$ cat src/rtl/uart_tx_arbiter.sv
// Round-robin arbiter sharing one uart_tx between NUM_REQ byte producers.
// States: IDLE (arbitrate) | ISSUE (start pulse) | WAIT_BUSY (await ack) | WAIT_DONE (await byte end)
module uart_tx_arbiter #(
  parameter int NUM_REQ      = 2,
  parameter int BUSY_TIMEOUT = 16,
  parameter int GRANT_W      = 1
) (
  input  logic                   CLK,
  input  logic                   RST,
  input  logic [NUM_REQ-1:0]     req_valid,
  input  logic [8*NUM_REQ-1:0]   req_data,
  input  logic [NUM_REQ-1:0]     req_lock,
  output logic [NUM_REQ-1:0]     req_ready,
  output logic                   uart_tx_en,
  output logic [7:0]             uart_tx_data,
  input  logic                   uart_tx_busy,
  output logic [GRANT_W-1:0]     grant_id,
  output logic                   active,
  output logic                   timeout_err
);

  localparam int CNT_W = $clog2(BUSY_TIMEOUT) + 1;

  typedef enum logic [1:0] {IDLE, ISSUE, WAIT_BUSY, WAIT_DONE} state_t;

  state_t             state_q, state_d;
  logic [CNT_W-1:0]   cnt_q, cnt_d;
  logic               lock_q, lock_d;
  logic [GRANT_W-1:0] last_q, last_d;
  logic [GRANT_W-1:0] grant_q, grant_d;
  logic [7:0]         data_q, data_d;

  logic               win_found;
  logic [GRANT_W-1:0] win_id;
  int                 idx;

  // A held lock wins outright; otherwise scan starting just after the last grant.
  always_comb begin
    win_found = 1'b0;
    win_id    = '0;
    idx       = 0;
    if (lock_q && req_valid[last_q]) begin
      win_found = 1'b1;
      win_id    = last_q;
    end else begin
      for (int i = 1; i <= NUM_REQ; i++) begin
        idx = (int'(last_q) + i) % NUM_REQ;
        if (!win_found && req_valid[idx]) begin
          win_found = 1'b1;
          win_id    = GRANT_W'(idx);
        end
      end
    end
  end

  always_comb begin
    state_d     = state_q;
    cnt_d       = cnt_q;
    lock_d      = lock_q;
    last_d      = last_q;
    grant_d     = grant_q;
    data_d      = data_q;
    req_ready   = '0;
    uart_tx_en  = 1'b0;
    timeout_err = 1'b0;
    case (state_q)
      IDLE: begin
        if (lock_q && !req_valid[last_q]) lock_d = 1'b0;
        if (!uart_tx_busy && win_found) begin
          req_ready[win_id] = 1'b1;
          data_d            = req_data[8*win_id +: 8];
          grant_d           = win_id;
          last_d            = win_id;
          lock_d            = req_lock[win_id];
          state_d           = ISSUE;
        end
      end
      ISSUE: begin
        uart_tx_en = 1'b1;
        cnt_d      = '0;
        state_d    = WAIT_BUSY;
      end
      WAIT_BUSY: begin
        if (uart_tx_busy) begin
          state_d = WAIT_DONE;
        end else if (cnt_q == CNT_W'(BUSY_TIMEOUT - 1)) begin
          timeout_err = 1'b1;
          lock_d      = 1'b0;
          state_d     = IDLE;
        end else begin
          cnt_d = cnt_q + CNT_W'(1);
        end
      end
      WAIT_DONE: begin
        if (!uart_tx_busy) state_d = IDLE;
      end
      default: state_d = IDLE;
    endcase
  end

  always_ff @(posedge CLK) begin
    if (RST) begin
      state_q <= IDLE;
      cnt_q   <= '0;
      lock_q  <= 1'b0;
      last_q  <= GRANT_W'(NUM_REQ - 1);
      grant_q <= '0;
      data_q  <= '0;
    end else begin
      state_q <= state_d;
      cnt_q   <= cnt_d;
      lock_q  <= lock_d;
      last_q  <= last_d;
      grant_q <= grant_d;
      data_q  <= data_d;
    end
  end

  assign uart_tx_data = data_q;
  assign grant_id     = grant_q;
  assign active       = (state_q != IDLE);

endmodule

$ cat config.mk
export PLATFORM = ihp-sg13g2
export DESIGN_NAME = uart_tx_arbiter
export DESIGN_NICKNAME = d
export VERILOG_FILES = /design/src/rtl/uart_tx_arbiter.sv
export SDC_FILE = /design/constraint.sdc
export NUM_CORES = 1
export LEC_CHECK = 0
export BUFFER_PORTS_ARGS = -buffer_cell sg13g2_buf_1
export CAP_MARGIN = 20
export CORE_ASPECT_RATIO = 1.5
export CORE_MARGIN = 20
export CORE_UTILIZATION = 32
export DETAILED_ROUTE_END_ITERATION = 7
export PLACE_DENSITY = 0.64
export SKIP_CTS_REPAIR_TIMING = 1
export SLEW_MARGIN = 25
export SYNTH_ARGS = -nofsm -noshare
export SYNTH_HDL_FRONTEND = slang
export SYNTH_SLANG_ARGS = --single-unit
$ cat constraint.sdc
create_clock -name CLK -period 1.4 [get_ports CLK]
set_input_delay 0.07 -clock CLK [delete_from_list [all_inputs] [get_ports CLK]]
set_output_delay 0.07 -clock CLK [all_outputs]
set_load 0.02 [all_outputs]
* After elaboration in Yosys (flattened, before gate mapping)
Cells that the tools add are included. Widths: inputs -> output; s select.
Operators by class: reductions and logical operators 16, muxes and demuxes 38, order comparisons 5, add/sub/neg operators 3, eq/ne operators 11, bitwise logic cells 2, shift-type cells 1
Operators by type and width (count):
- $mux 1 | 26
- $shiftx 16x5->8 | 1
- $mux 2 | 6
- $mux 5 | 2
- $ne 2x2->1 const B | 5
- $pmux 5 s2 | 1
- $pmux 2 s4 | 1
- $lt 2x3->1 const B | 2
- $ne 3x3->1 const B | 2
- $reduce_and 3->1 | 2
- $reduce_bool 2->1 | 3
- $add 5x1->5 const B | 1
- $eq 5x4->1 const B | 1
- $logic_and 1x1->1 | 5
- $eq 2x2->1 const B | 2
- $lt 1x2->1 const B | 2
- $reduce_and 4->1 | 1
- $logic_not 1->1 | 3
- $add 1x1->1 const B | 2
- $and 1x1->1 const A | 2
- $eq 2x1->1 const B | 1
- $logic_not 2->1 | 1
- $pmux 1 s2 | 1
- $reduce_and 2->1 | 1
- other kinds (2) | 2
Storage, ports and cells: logic and storage cells 82, output and inout port bits 14, register bits after elaboration 18

* Longest topological paths before layout
Gate-level depths: netlist of the first run.
word-level depth 17, gate-level depth with buffers 7, mapped depth without buffers 4

* Least setup slack after synthesis of the first run
No wires, ideal clock.
path type reg-to-reg, start register state_q[1], end register data_q[5], in the netlist uart_tx_data[5], arrival 932 ps, stages on the path, launching flop included 8, slack 346 ps, clock period less this slack 1054 ps, setup time 122 ps, path through dfrbpq_1 -> buf_8 -> or2_1 -> buf_4 -> nor3_2 -> buf_8 -> o21ai_1 -> a21oi_2
On the way: cells in the longest elaborated chain, start to end 2
Ends and longest elaborated chain:
- from (decl) | RTL line 26 | state_t state_q, state_d;
- from (signal assigned) | RTL line 110 | state_q <= state_d;
- $logic_not 2->1 | RTL line 66 | case (state_q)
- $reduce_and 2->1 (no line)
- to (signal assigned) | RTL line 115 | data_q <= data_d;
- to (decl) | RTL line 31 | logic [7:0] data_q, data_d;
No other way between the ends. A chain may end at the register's enable or synchronous reset.

* Worst setup path in the final report of the first run
start register last_q, end output req_ready[1]
On the way: cells in the longest elaborated chain, start to end 16, elaborated cells on any way between the ends 28, classes of those cells 2 x add/sub; 2 x order compare; 19 x mux; 5 x reduce/logical
Ends and longest elaborated chain:
- from (decl) | RTL line 29 | logic [GRANT_W-1:0] last_q, last_d;
- from (signal assigned) | RTL line 106 | last_q <= GRANT_W'(NUM_REQ - 1);
- from (signal assigned) | RTL line 113 | last_q <= last_d;
- $add 1x1->1 | RTL line 47 | idx = (int'(last_q) + i) % NUM_REQ;
- $mux 1 (implied by the code) (3 in a row) | RTL line 48 | if (!win_found && req_valid[idx]) begin
- $mux 1 | RTL line 48
- $mux 1 | RTL line 42 | if (lock_q && req_valid[last_q]) begin
- $logic_not 1->1 | RTL line 48
- $logic_and 1x1->1 | RTL line 48
- $mux 1 | RTL line 48
- $mux 1 | RTL line 42
- $lt 1x2->1 (implied by the code) / $ge 1x1->1 (equally long branches) | RTL line 70 | req_ready[win_id] = 1'b1;
- $logic_and 1x1->1 (implied by the code) | RTL line 70
- $mux 1 (implied by the code) | RTL line 70
- $demux 1 s1 | RTL line 70
- $mux 2 (*) | RTL line 69 | if (!uart_tx_busy && win_found) begin
- $mux 2 (*) | RTL line 66
- to (decl) | RTL line 13 | output logic [NUM_REQ-1:0] req_ready,
Mark *: on every way between the ends. The rest lies on a longest branch, timed or not. The select of a mux whose other input is x is not followed.

==> out/qor.yml, run 1 <==
status: "finished, final reports clean"
critPathKind: "reg -> out"
place_inst: 180
synth.area.top_cells: "dfrbpq_1, mux2_1, o21ai_1"
wl_per_cell_um: 19.81
p_sw_frac: 0.1956
cp_cell_sequence: "xor2_1 > a21oi_1 > buf_2 > nand2_1 > inv_1 > buf_1"
endpoint_kind: "output port"
cts_max_path_buffers: 2
diodes: 0
path_clk_slew_ps: 40
netlist_instances: 127
drive_above_1_share: 0.05348
core_area_um2: 5748
ys_seq_area_frac: 0.4525
drv_cap: 0
dieWidth_um: 103.7
power_density_nw_per_um2: 491.4
grt_pass1_vias: 841
cts_tree: "built"
drc: 0
via_per_inst: 4.882
firstDrtPassIters: 4
drtIter0Drc: 40
gp_congestion: 0.5598
grt_max_degree: 9
cts.sink_count: 18
taps: 0
ys_types: 26
hold_class: "in -> reg"
p_sw_uw: 227.9
gr-usage-all-layers: 0.03808
yosysWarningCount: 1
clkLatencyLatePin_ps: 190
min_period_over_period: 0.8954
syn_area_per_cell_um2: 15.34
fmax_ghz: 0.7977
drv_fanout: 0
p_int_uw: 937.2
fp-row-count: 24
port_buffers: 36
power_mw: 1.165
synth_area_um2: 1949
ys.flop_type: "dfrbpq_1"
grt_overflow: 0
fin_skew_ps: 1.648
grt_pass1_wl_um: 5508
ys_ff_latch: 18
area_delta_synth_final_pct: 21.69
dp.final_hpwl_um: 3116
via_count: 913
worstPathMaxFanout: 8
ant_nets: 0
ir_drop_uv: 3422
cts_inserted_buffers: 5
worstPathRequired_ps: 1330
pin_count: 37
tns_ps: 0
cts-root-buf: "buf_4"
routed_wl_um: 3705
cp_slowest_cell: "dfrbpq_1"
max_slew_margin: 0.9154
design_area_um2: 2371
nets: 210
stdcell_count: 187
cts.htree.levels: 2
slowest_delay_ps: 210
comb_power_share: 0.139
reg2reg_slack_ps: 280
p_leak_nw: 212.8
rsz0062_at_grt: "false"
yosysTopAreaCell: "dfrbpq_1"
arrival_ps: 1180
slew_viol_final: 0
hold_violations: 0
synth_most_common_cell: "inv_1"
start_kind: "flip-flop"
synth_common_cells: "inv_1, dfrbpq_1, o21ai_1"
finalCriticalPeriod_ps: 1254
die_area_um2: 14060
fp.dieH_um: 135.6
finalSetupViolCount: 0
dpl_cell_area_um2: 2288
start_util: 0.3390
antenna_found_initial: 0
synth.top_cell.area_share: 0.4525
reg2regPathDepth: 5
pwr-share-seq: 0.642
min_path_cells: 2
tightestPinTransition_ps: 212.2
clkPwrFrac: 0.219
[registers in the layout (all words and copies together) (netlist names)]
| signal | cells |
|---|---|
| cnt_q | 5 |
| grant_id | 1 |
| last_q | 1 |
| lock_q | 1 |
| state_q | 2 |
| uart_tx_data | 8 |
[placed cells by master (no fill, tap or decap)]
master	count
and3_1	2
a21oi_1	14
nor3_2	1
nor3_1	3
nor2_1	6
buf_2	1
mux2_1	10
o21ai_1	16
nand3b_1	1
a21oi_2	2
and2_1	4
a21o_1	1
dfrbpq_1	18
inv_1	24
nand2b_1	3
or3_1	1
nand3_1	4
nor2b_1	3
or3_2	1
nand2_1	6
buf_1	40
or2_1	1
a221oi_1	1
xor2_1	1
tiehi	18
buf_4	5
[routing by layer]
layer   vias up  part of all wire  GRT usage  wire length [um]
Metal1      533                 -          -                 -
Metal3       10              0.42    0.05599              1538
Metal2      370              0.57     0.1033              2116
Metal5        -                 0          0                 0
Metal4        0             0.013          0                50
[cell type report]
cell class / instances / area [um2]
repair buffers: 41 / 299.4
multi-input cells: 81 / 856.4
clock buffers: 5 / 72.58
clock inverters: 2 / 10.89
tie cells: 18 / 130.6
flip-flops and latches: 18 / 881.8
fillers: 394 / 3377
inverters: 22 / 119.8
[worst paths after layout]
| path | startpoint | endpoint |
|---|---|---|
| worst max-delay path | last_q | req_ready[1] |
| worst min register to register | grant_id | grant_id |
| worst min-delay path | RST | grant_id |
| worst max register to register | last_q | uart_tx_data[5] |
[through the flow]
step                worst slack (ps)  utilization  hold slack (ps)
floorplan                      346.1            -            122.7
global placement               321.6       0.3980            285.1
detailed placement             272.1       0.3980            289.5
CTS                            113.8       0.4126            123.2
global route                   9.623       0.4126            118.6
finish                         146.4       0.4126            128.6
[logic make-up (layout without fill, tap and decap cells)]
logic type / count (synthesis) / in the layout / share of synthesized area
simple gates: 36 / 36 / 0.1704
compound gates: 34 / 34 / 0.1685
buf+inv: 27 / 70 / 0.1043
flops: 18 / 18 / 0.4525
mux: 10 / 10 / 0.09311
other cells: 1 / 18 / 0.003724
xor+xnor: 1 / 1 / 0.007449
[power groups by stage]
| stage | clock (mW) | combinational, mW | sequential [mW] |
|---|---|---|---|
| after detailed placement | 0 | 0.164 | 0.757 |
| after global placement | 0 | 0.163 | 0.756 |
| after CTS | 0.264 | 0.164 | 0.749 |
| final | 0.255 | 0.162 | 0.748 |
| after floorplan | 0 | 0.110 | 0.767 |
| after global routing | 0.290 | 0.179 | 0.751 |
[critical path: cells and delay by family (launching register included)]
kind	cells	cell delay, ps
AOI/OAI and AO/OA	1	200
buffers and inverters	3	370
and+or+nand+nor	1	100
DFF	1	210
xor gates and xnor gates	1	120
(Power assumes the default switching activity.)
==> run 2: changes to the inputs <==
Settings changed: SETUP_SLACK_MARGIN set to 0.15.
Clock period 1.4 ns to 1.6 ns, I/O delays scaled along.
==> run 2 against run 1 <==
Setup slack better by 290 ps. Die area unchanged. Sequential share of layout area barely moved. Clock-buffer cell count did not move. First-iteration DRC count increased by 2.5%. Total power decreased by 13%. Combinational power is 12% lower. Global-route usage is 0.26 points higher. Clock skew increased by 2.1 ps. Clock power is 14% lower. Largest power group unchanged.
==> out/qor.yml, run 2 (synthesis results as in run 1) <==
status: "finished, final reports clean"
cts.sink_count: 18
worstPathRequired_ps: 1520
fin_skew_ps: 3.746
reg2reg_slack_ps: 460
endpoint_kind: "output port"
r2r-start: "last_q"
critPathKind: "reg -> out"
arrival_ps: 1080
worstPathMaxFanout: 6
start_util: 0.3390
p_leak_nw: 212.3
dp.final_hpwl_um: 3122
gp_congestion: 0.5679
routed_wl_um: 3811
drv_fanout: 0
route.metal3.wl_um: 1576
min_path_cells: 3
largest_reg_flops: 8
layout_commonest_cell: "buf_1"
metal2_length_um: 2148
wl_per_cell_um: 20.38
rsz0062_at_grt: "false"
fp.dieH_um: 135.6
diodes: 0
die_area_um2: 14060
via_per_inst: 4.968
drv_cap: 0
hold_start: "uart_tx_busy"
cts_inserted_buffers: 5
clkLatencyLatePin_ps: 190
grt_overflow: 0
via_count: 929
start_kind: "flip-flop"
cp-startpoint: "state_q[0]"
hold_violations: 0
port_buffers: 36
grt_pass1_vias: 918
tns_ps: 0
taps: 0
slew_viol_final: 0
dpl_cell_area_um2: 2286
fmax_ghz: 0.8618
ant_nets: 0
nets: 210
power_density_nw_per_um2: 428.9
utilization: 0.4122
design_area_um2: 2370
gr-usage-all-layers: 0.04065
path_clk_slew_ps: 40
drtIter0Drc: 41
hold_class: "in -> reg"
finalCriticalPeriod_ps: 1160
regToRegEndpoint: "uart_tx_data[6]"
final_cell_mix: "buf_1, inv_1, dfrbpq_1, tiehi, o21ai_1"
wl_metal4_um: 85
antenna_found_initial: 0
cts.htree.levels: 2
tightestPinTransition_ps: 220.9
max_slew_margin: 0.9119
fillers: 399
grt_pass1_wl_um: 5968
reg2regPathDepth: 5
drive_above_1_share: 0.04813
pin_count: 37
ir_drop_uv: 3019
holdPathEnd: "state_q[0]"
drc: 0
min_period_over_period: 0.7252
top_layer: "Metal4"
finalSetupViolCount: 0
firstDrtPassIters: 4
dieWidth_um: 103.7
cts_max_path_buffers: 2
cts_tree: "built"
cts-root-buf: "buf_4"
core_area_um2: 5748
fp-row-count: 24
area_delta_synth_final_pct: 21.60
grt_max_degree: 9
-- run 2: cell types whose count changed in the layout (fill, tap and decap cells not counted) --
cell / before / now
buf_1: 40 / 41
buf_2: 1 / 0
-- run 2: where the power goes --
group / internal [mW] / switching (mW)
Sequential: 0.643 / 0.0120
Combinational: 0.0584 / 0.0839
Clock: 0.118 / 0.101
Total: 0.820 / 0.197
-- run 2: per-stage QoR --
step           instances  total power [mW]  hold WS [ps]  worst slack, ps
2_1_floorplan        144            0.7672         132.7            546.1
3_3_place_gp         180            0.8048         286.9            485.7
3_5_place_dp         180            0.8059         286.7            452.7
4_1_cts              187             1.026         137.3            421.4
5_1_grt              187             1.063         129.7            328.5
6_report             187             1.016         140.9            439.6
-- run 2: metal layers --
layer | track usage | up-vias
Metal1 | - | 538
Metal2 | 0.1087 | 372
Metal3 | 0.06089 | 19
Metal4 | 0 | 0
Metal5 | 0 | -
-- run 2: how the worst max path moves through the flow --
stage / end / slack, ps
2_1_floorplan: uart_tx_data[5] / 550
3_3_place_gp: uart_tx_data[4] / 490
3_5_place_dp: uart_tx_data[4] / 450
4_1_cts: req_ready[1] / 420
5_1_grt: req_ready[1] / 330
6_report: req_ready[1] / 440
-- run 2: worst max-delay path, cell delays in order (launching register included) --
cell	delay, ps
dfrbpq_1	200
or2_1	180
nor3_2	210
nand2_1	140
inv_1	50
buf_1	120
-- run 2: cell type report --
cell class                      instances  area, um2  share of cell area
Clock buffer                            5      72.58             0.03063
Inverter                               22      119.8             0.05054
Clock inverter                          2      10.89            0.004594
Multi-Input combinational cell         81      856.4              0.3614
Tie cell                               18      130.6             0.05513
Timing Repair Buffer                   41      297.6              0.1256
Sequential cell                        18      881.8              0.3721
==> run 3: changes to the inputs <==
Settings changed: ABC_AREA set to 1, PLACE_DENSITY 0.64 to 0.66.
Clock period 1.6 ns to 1.04 ns, I/O delays scaled along.
==> run 3 against run 2 <==
Synthesized area decreased by 1.6%. Synthesized cell count increased by 17%. Combinational power increased to 5.4 times the previous value. Largest power group unchanged. Utilization increased by 7.0 points. Sequential power increased by 74%. Register-to-register slack got worse by 420 ps. Critical path type unchanged. Clock-buffer cell count unchanged. Die area decreased by 1.0%. Total power increased by 120%. Routed wire length increased by 15%. Critical path depth increased by 1.
==> out/qor.yml, run 3 <==
yosys.area_share.xor_xnor: 0
gp_congestion: 0.5181
pin_count: 37
worst_slack_ps: 18.07
gr-usage-all-layers: 0.04596
regArea_um2: 890.9
fin_skew_ps: 6.215
ys.flop_type: "dfrbpq_1"
utilization: 0.4825
nets: 257
wl_metal4_um: 35
port_buffers: 36
drtIter0Drc: 29
wl_per_cell_um: 18.74
grt_pass1_vias: 1099
r2r-start: "state_q[1]"
largest_reg_flops: 8
cts_inserted_buffers: 5
drc: 0
route.metal3.wl_um: 1789
synth.area.top_cells: "dfrbpq_1, nand2_1, nor2_1"
drv_fanout: 0
area_delta_synth_final_pct: 43.52
cts-root-buf: "buf_4"
fmax_ghz: 0.9785
ys_ff_latch: 18
drive_above_1_share: 0.1923
yosysWarningCount: 1
layout_commonest_cell: "buf_1"
ant_nets: 0
finalCriticalPeriod_ps: 1022
tightestPinTransition_ps: 205.6
cts.htree.levels: 2
clkLatencyLatePin_ps: 190
worstPathRequired_ps: 990
drv_cap: 0
min_period_over_period: 0.9826
yosysTopAreaCell: "dfrbpq_1"
synth_common_cells: "nand2_1, nor2_1, dfrbpq_1"
via_per_inst: 4.650
power_density_nw_per_um2: 817.2
tns_ps: 0
grt_max_degree: 9
cts.sink_count: 18
firstDrtPassIters: 4
endpoint_kind: "output port"
routed_wl_um: 4386
hold_class: "in -> reg"
synth_compound_area_frac: 0.06623
preCtsSetupSlack_ps: 29.82
syn_area_per_cell_um2: 12.96
ys_seq_area_frac: 0.4598
grt_pass1_wl_um: 6703
hold_start: "req_data[0]"
die_area_um2: 13910
fp.dieH_um: 134.8
multi_input_area_um2: 1038
synth_comb_area_leader: "simple AND/OR/NAND/NOR gates"
arrival_ps: 970
dieWidth_um: 103.2
finalSetupViolCount: 0
cts_tree: "built"
netlist_instances: 148
ir_drop_uv: 6912
max_slew_margin: 0.9180
via_count: 1088
slew_viol_final: 0
metal2_length_um: 2561
power_mw: 2.249
path_clk_slew_ps: 40
hold_violations: 0
p_leak_nw: 192.4
status: "finished, final reports clean"
start_util: 0.3362
cp-startpoint: "state_q[1]"
synth-simple-area-share: 0.4324
grt_overflow: 0
taps: 0
synth.top_cell.area_share: 0.4598
final_cell_mix: "buf_1, nand2_1, nor2_1"
diodes: 0
start_kind: "flip-flop"
cts_max_path_buffers: 2
fp-row-count: 24
ys_types: 18
dp.final_hpwl_um: 3425
fillers: 371
core_area_um2: 5704
critPathKind: "reg -> out"
synth_most_common_cell: "nand2_1"
antenna_found_initial: 0
synth_area_um2: 1918
worstPathMaxFanout: 8
holdWs_ps: 97.05
rsz0062_at_grt: "true"
muxShareOfSynthArea: 0
run 3: worst max-delay path: stages, from the launching register on:
cell      delay [ps]
dfrbpq_2         190
nand2b_2         110
nor3_2           140
inv_4             60
nor2_2            90
buf_8            110
buf_8             80
run 3: cells by family after synthesis:
logic type	after synthesis
buffers and inverters	11
and+or+nand+nor	104
DFF	18
AOI/OAI and AO/OA	14
other	1
run 3: final cells by class:
type | instances | area share
clock buffers | 5 | 0.02637
clock inverters | 2 | 0.003955
inverters | 10 | 0.02373
multi-input cells | 118 | 0.3771
flip-flops and latches | 18 | 0.3237
tie cells | 18 | 0.04746
repair buffers | 63 | 0.1978
run 3: routing by layer:
| layer | track usage | share of wire |
|---|---|---|
| Metal5 | 0 | 0 |
| Metal3 | 0.06753 | 0.41 |
| Metal2 | 0.1247 | 0.58 |
| Metal4 | 0 | 0.0080 |
run 3: path summary, 6_finish.rpt:
| path | slack, ps | endpoint | cells after the start |
|---|---|---|---|
| max | 20 | req_ready[1] | 6 |
| min | 100 | uart_tx_data[0] | 4 |
| max reg2reg | 40 | uart_tx_data[1] | 9 |
| min reg2reg | 290 | cnt_q[4] | 2 |
run 3: through the flow:
step	cells	area [um2]
after floorplan	165	2059
after global placement	212	2433
after detailed placement	212	2433
after CTS	219	2517
after global routing	234	2752
final	234	2752
run 3: report_power, final:
part	total, mW	internal [mW]	switching (mW)
Combinational	0.761	0.318	0.443
Sequential	1.14	1.09	0.0495
Clock	0.349	0.182	0.167
Total	2.25	1.59	0.659
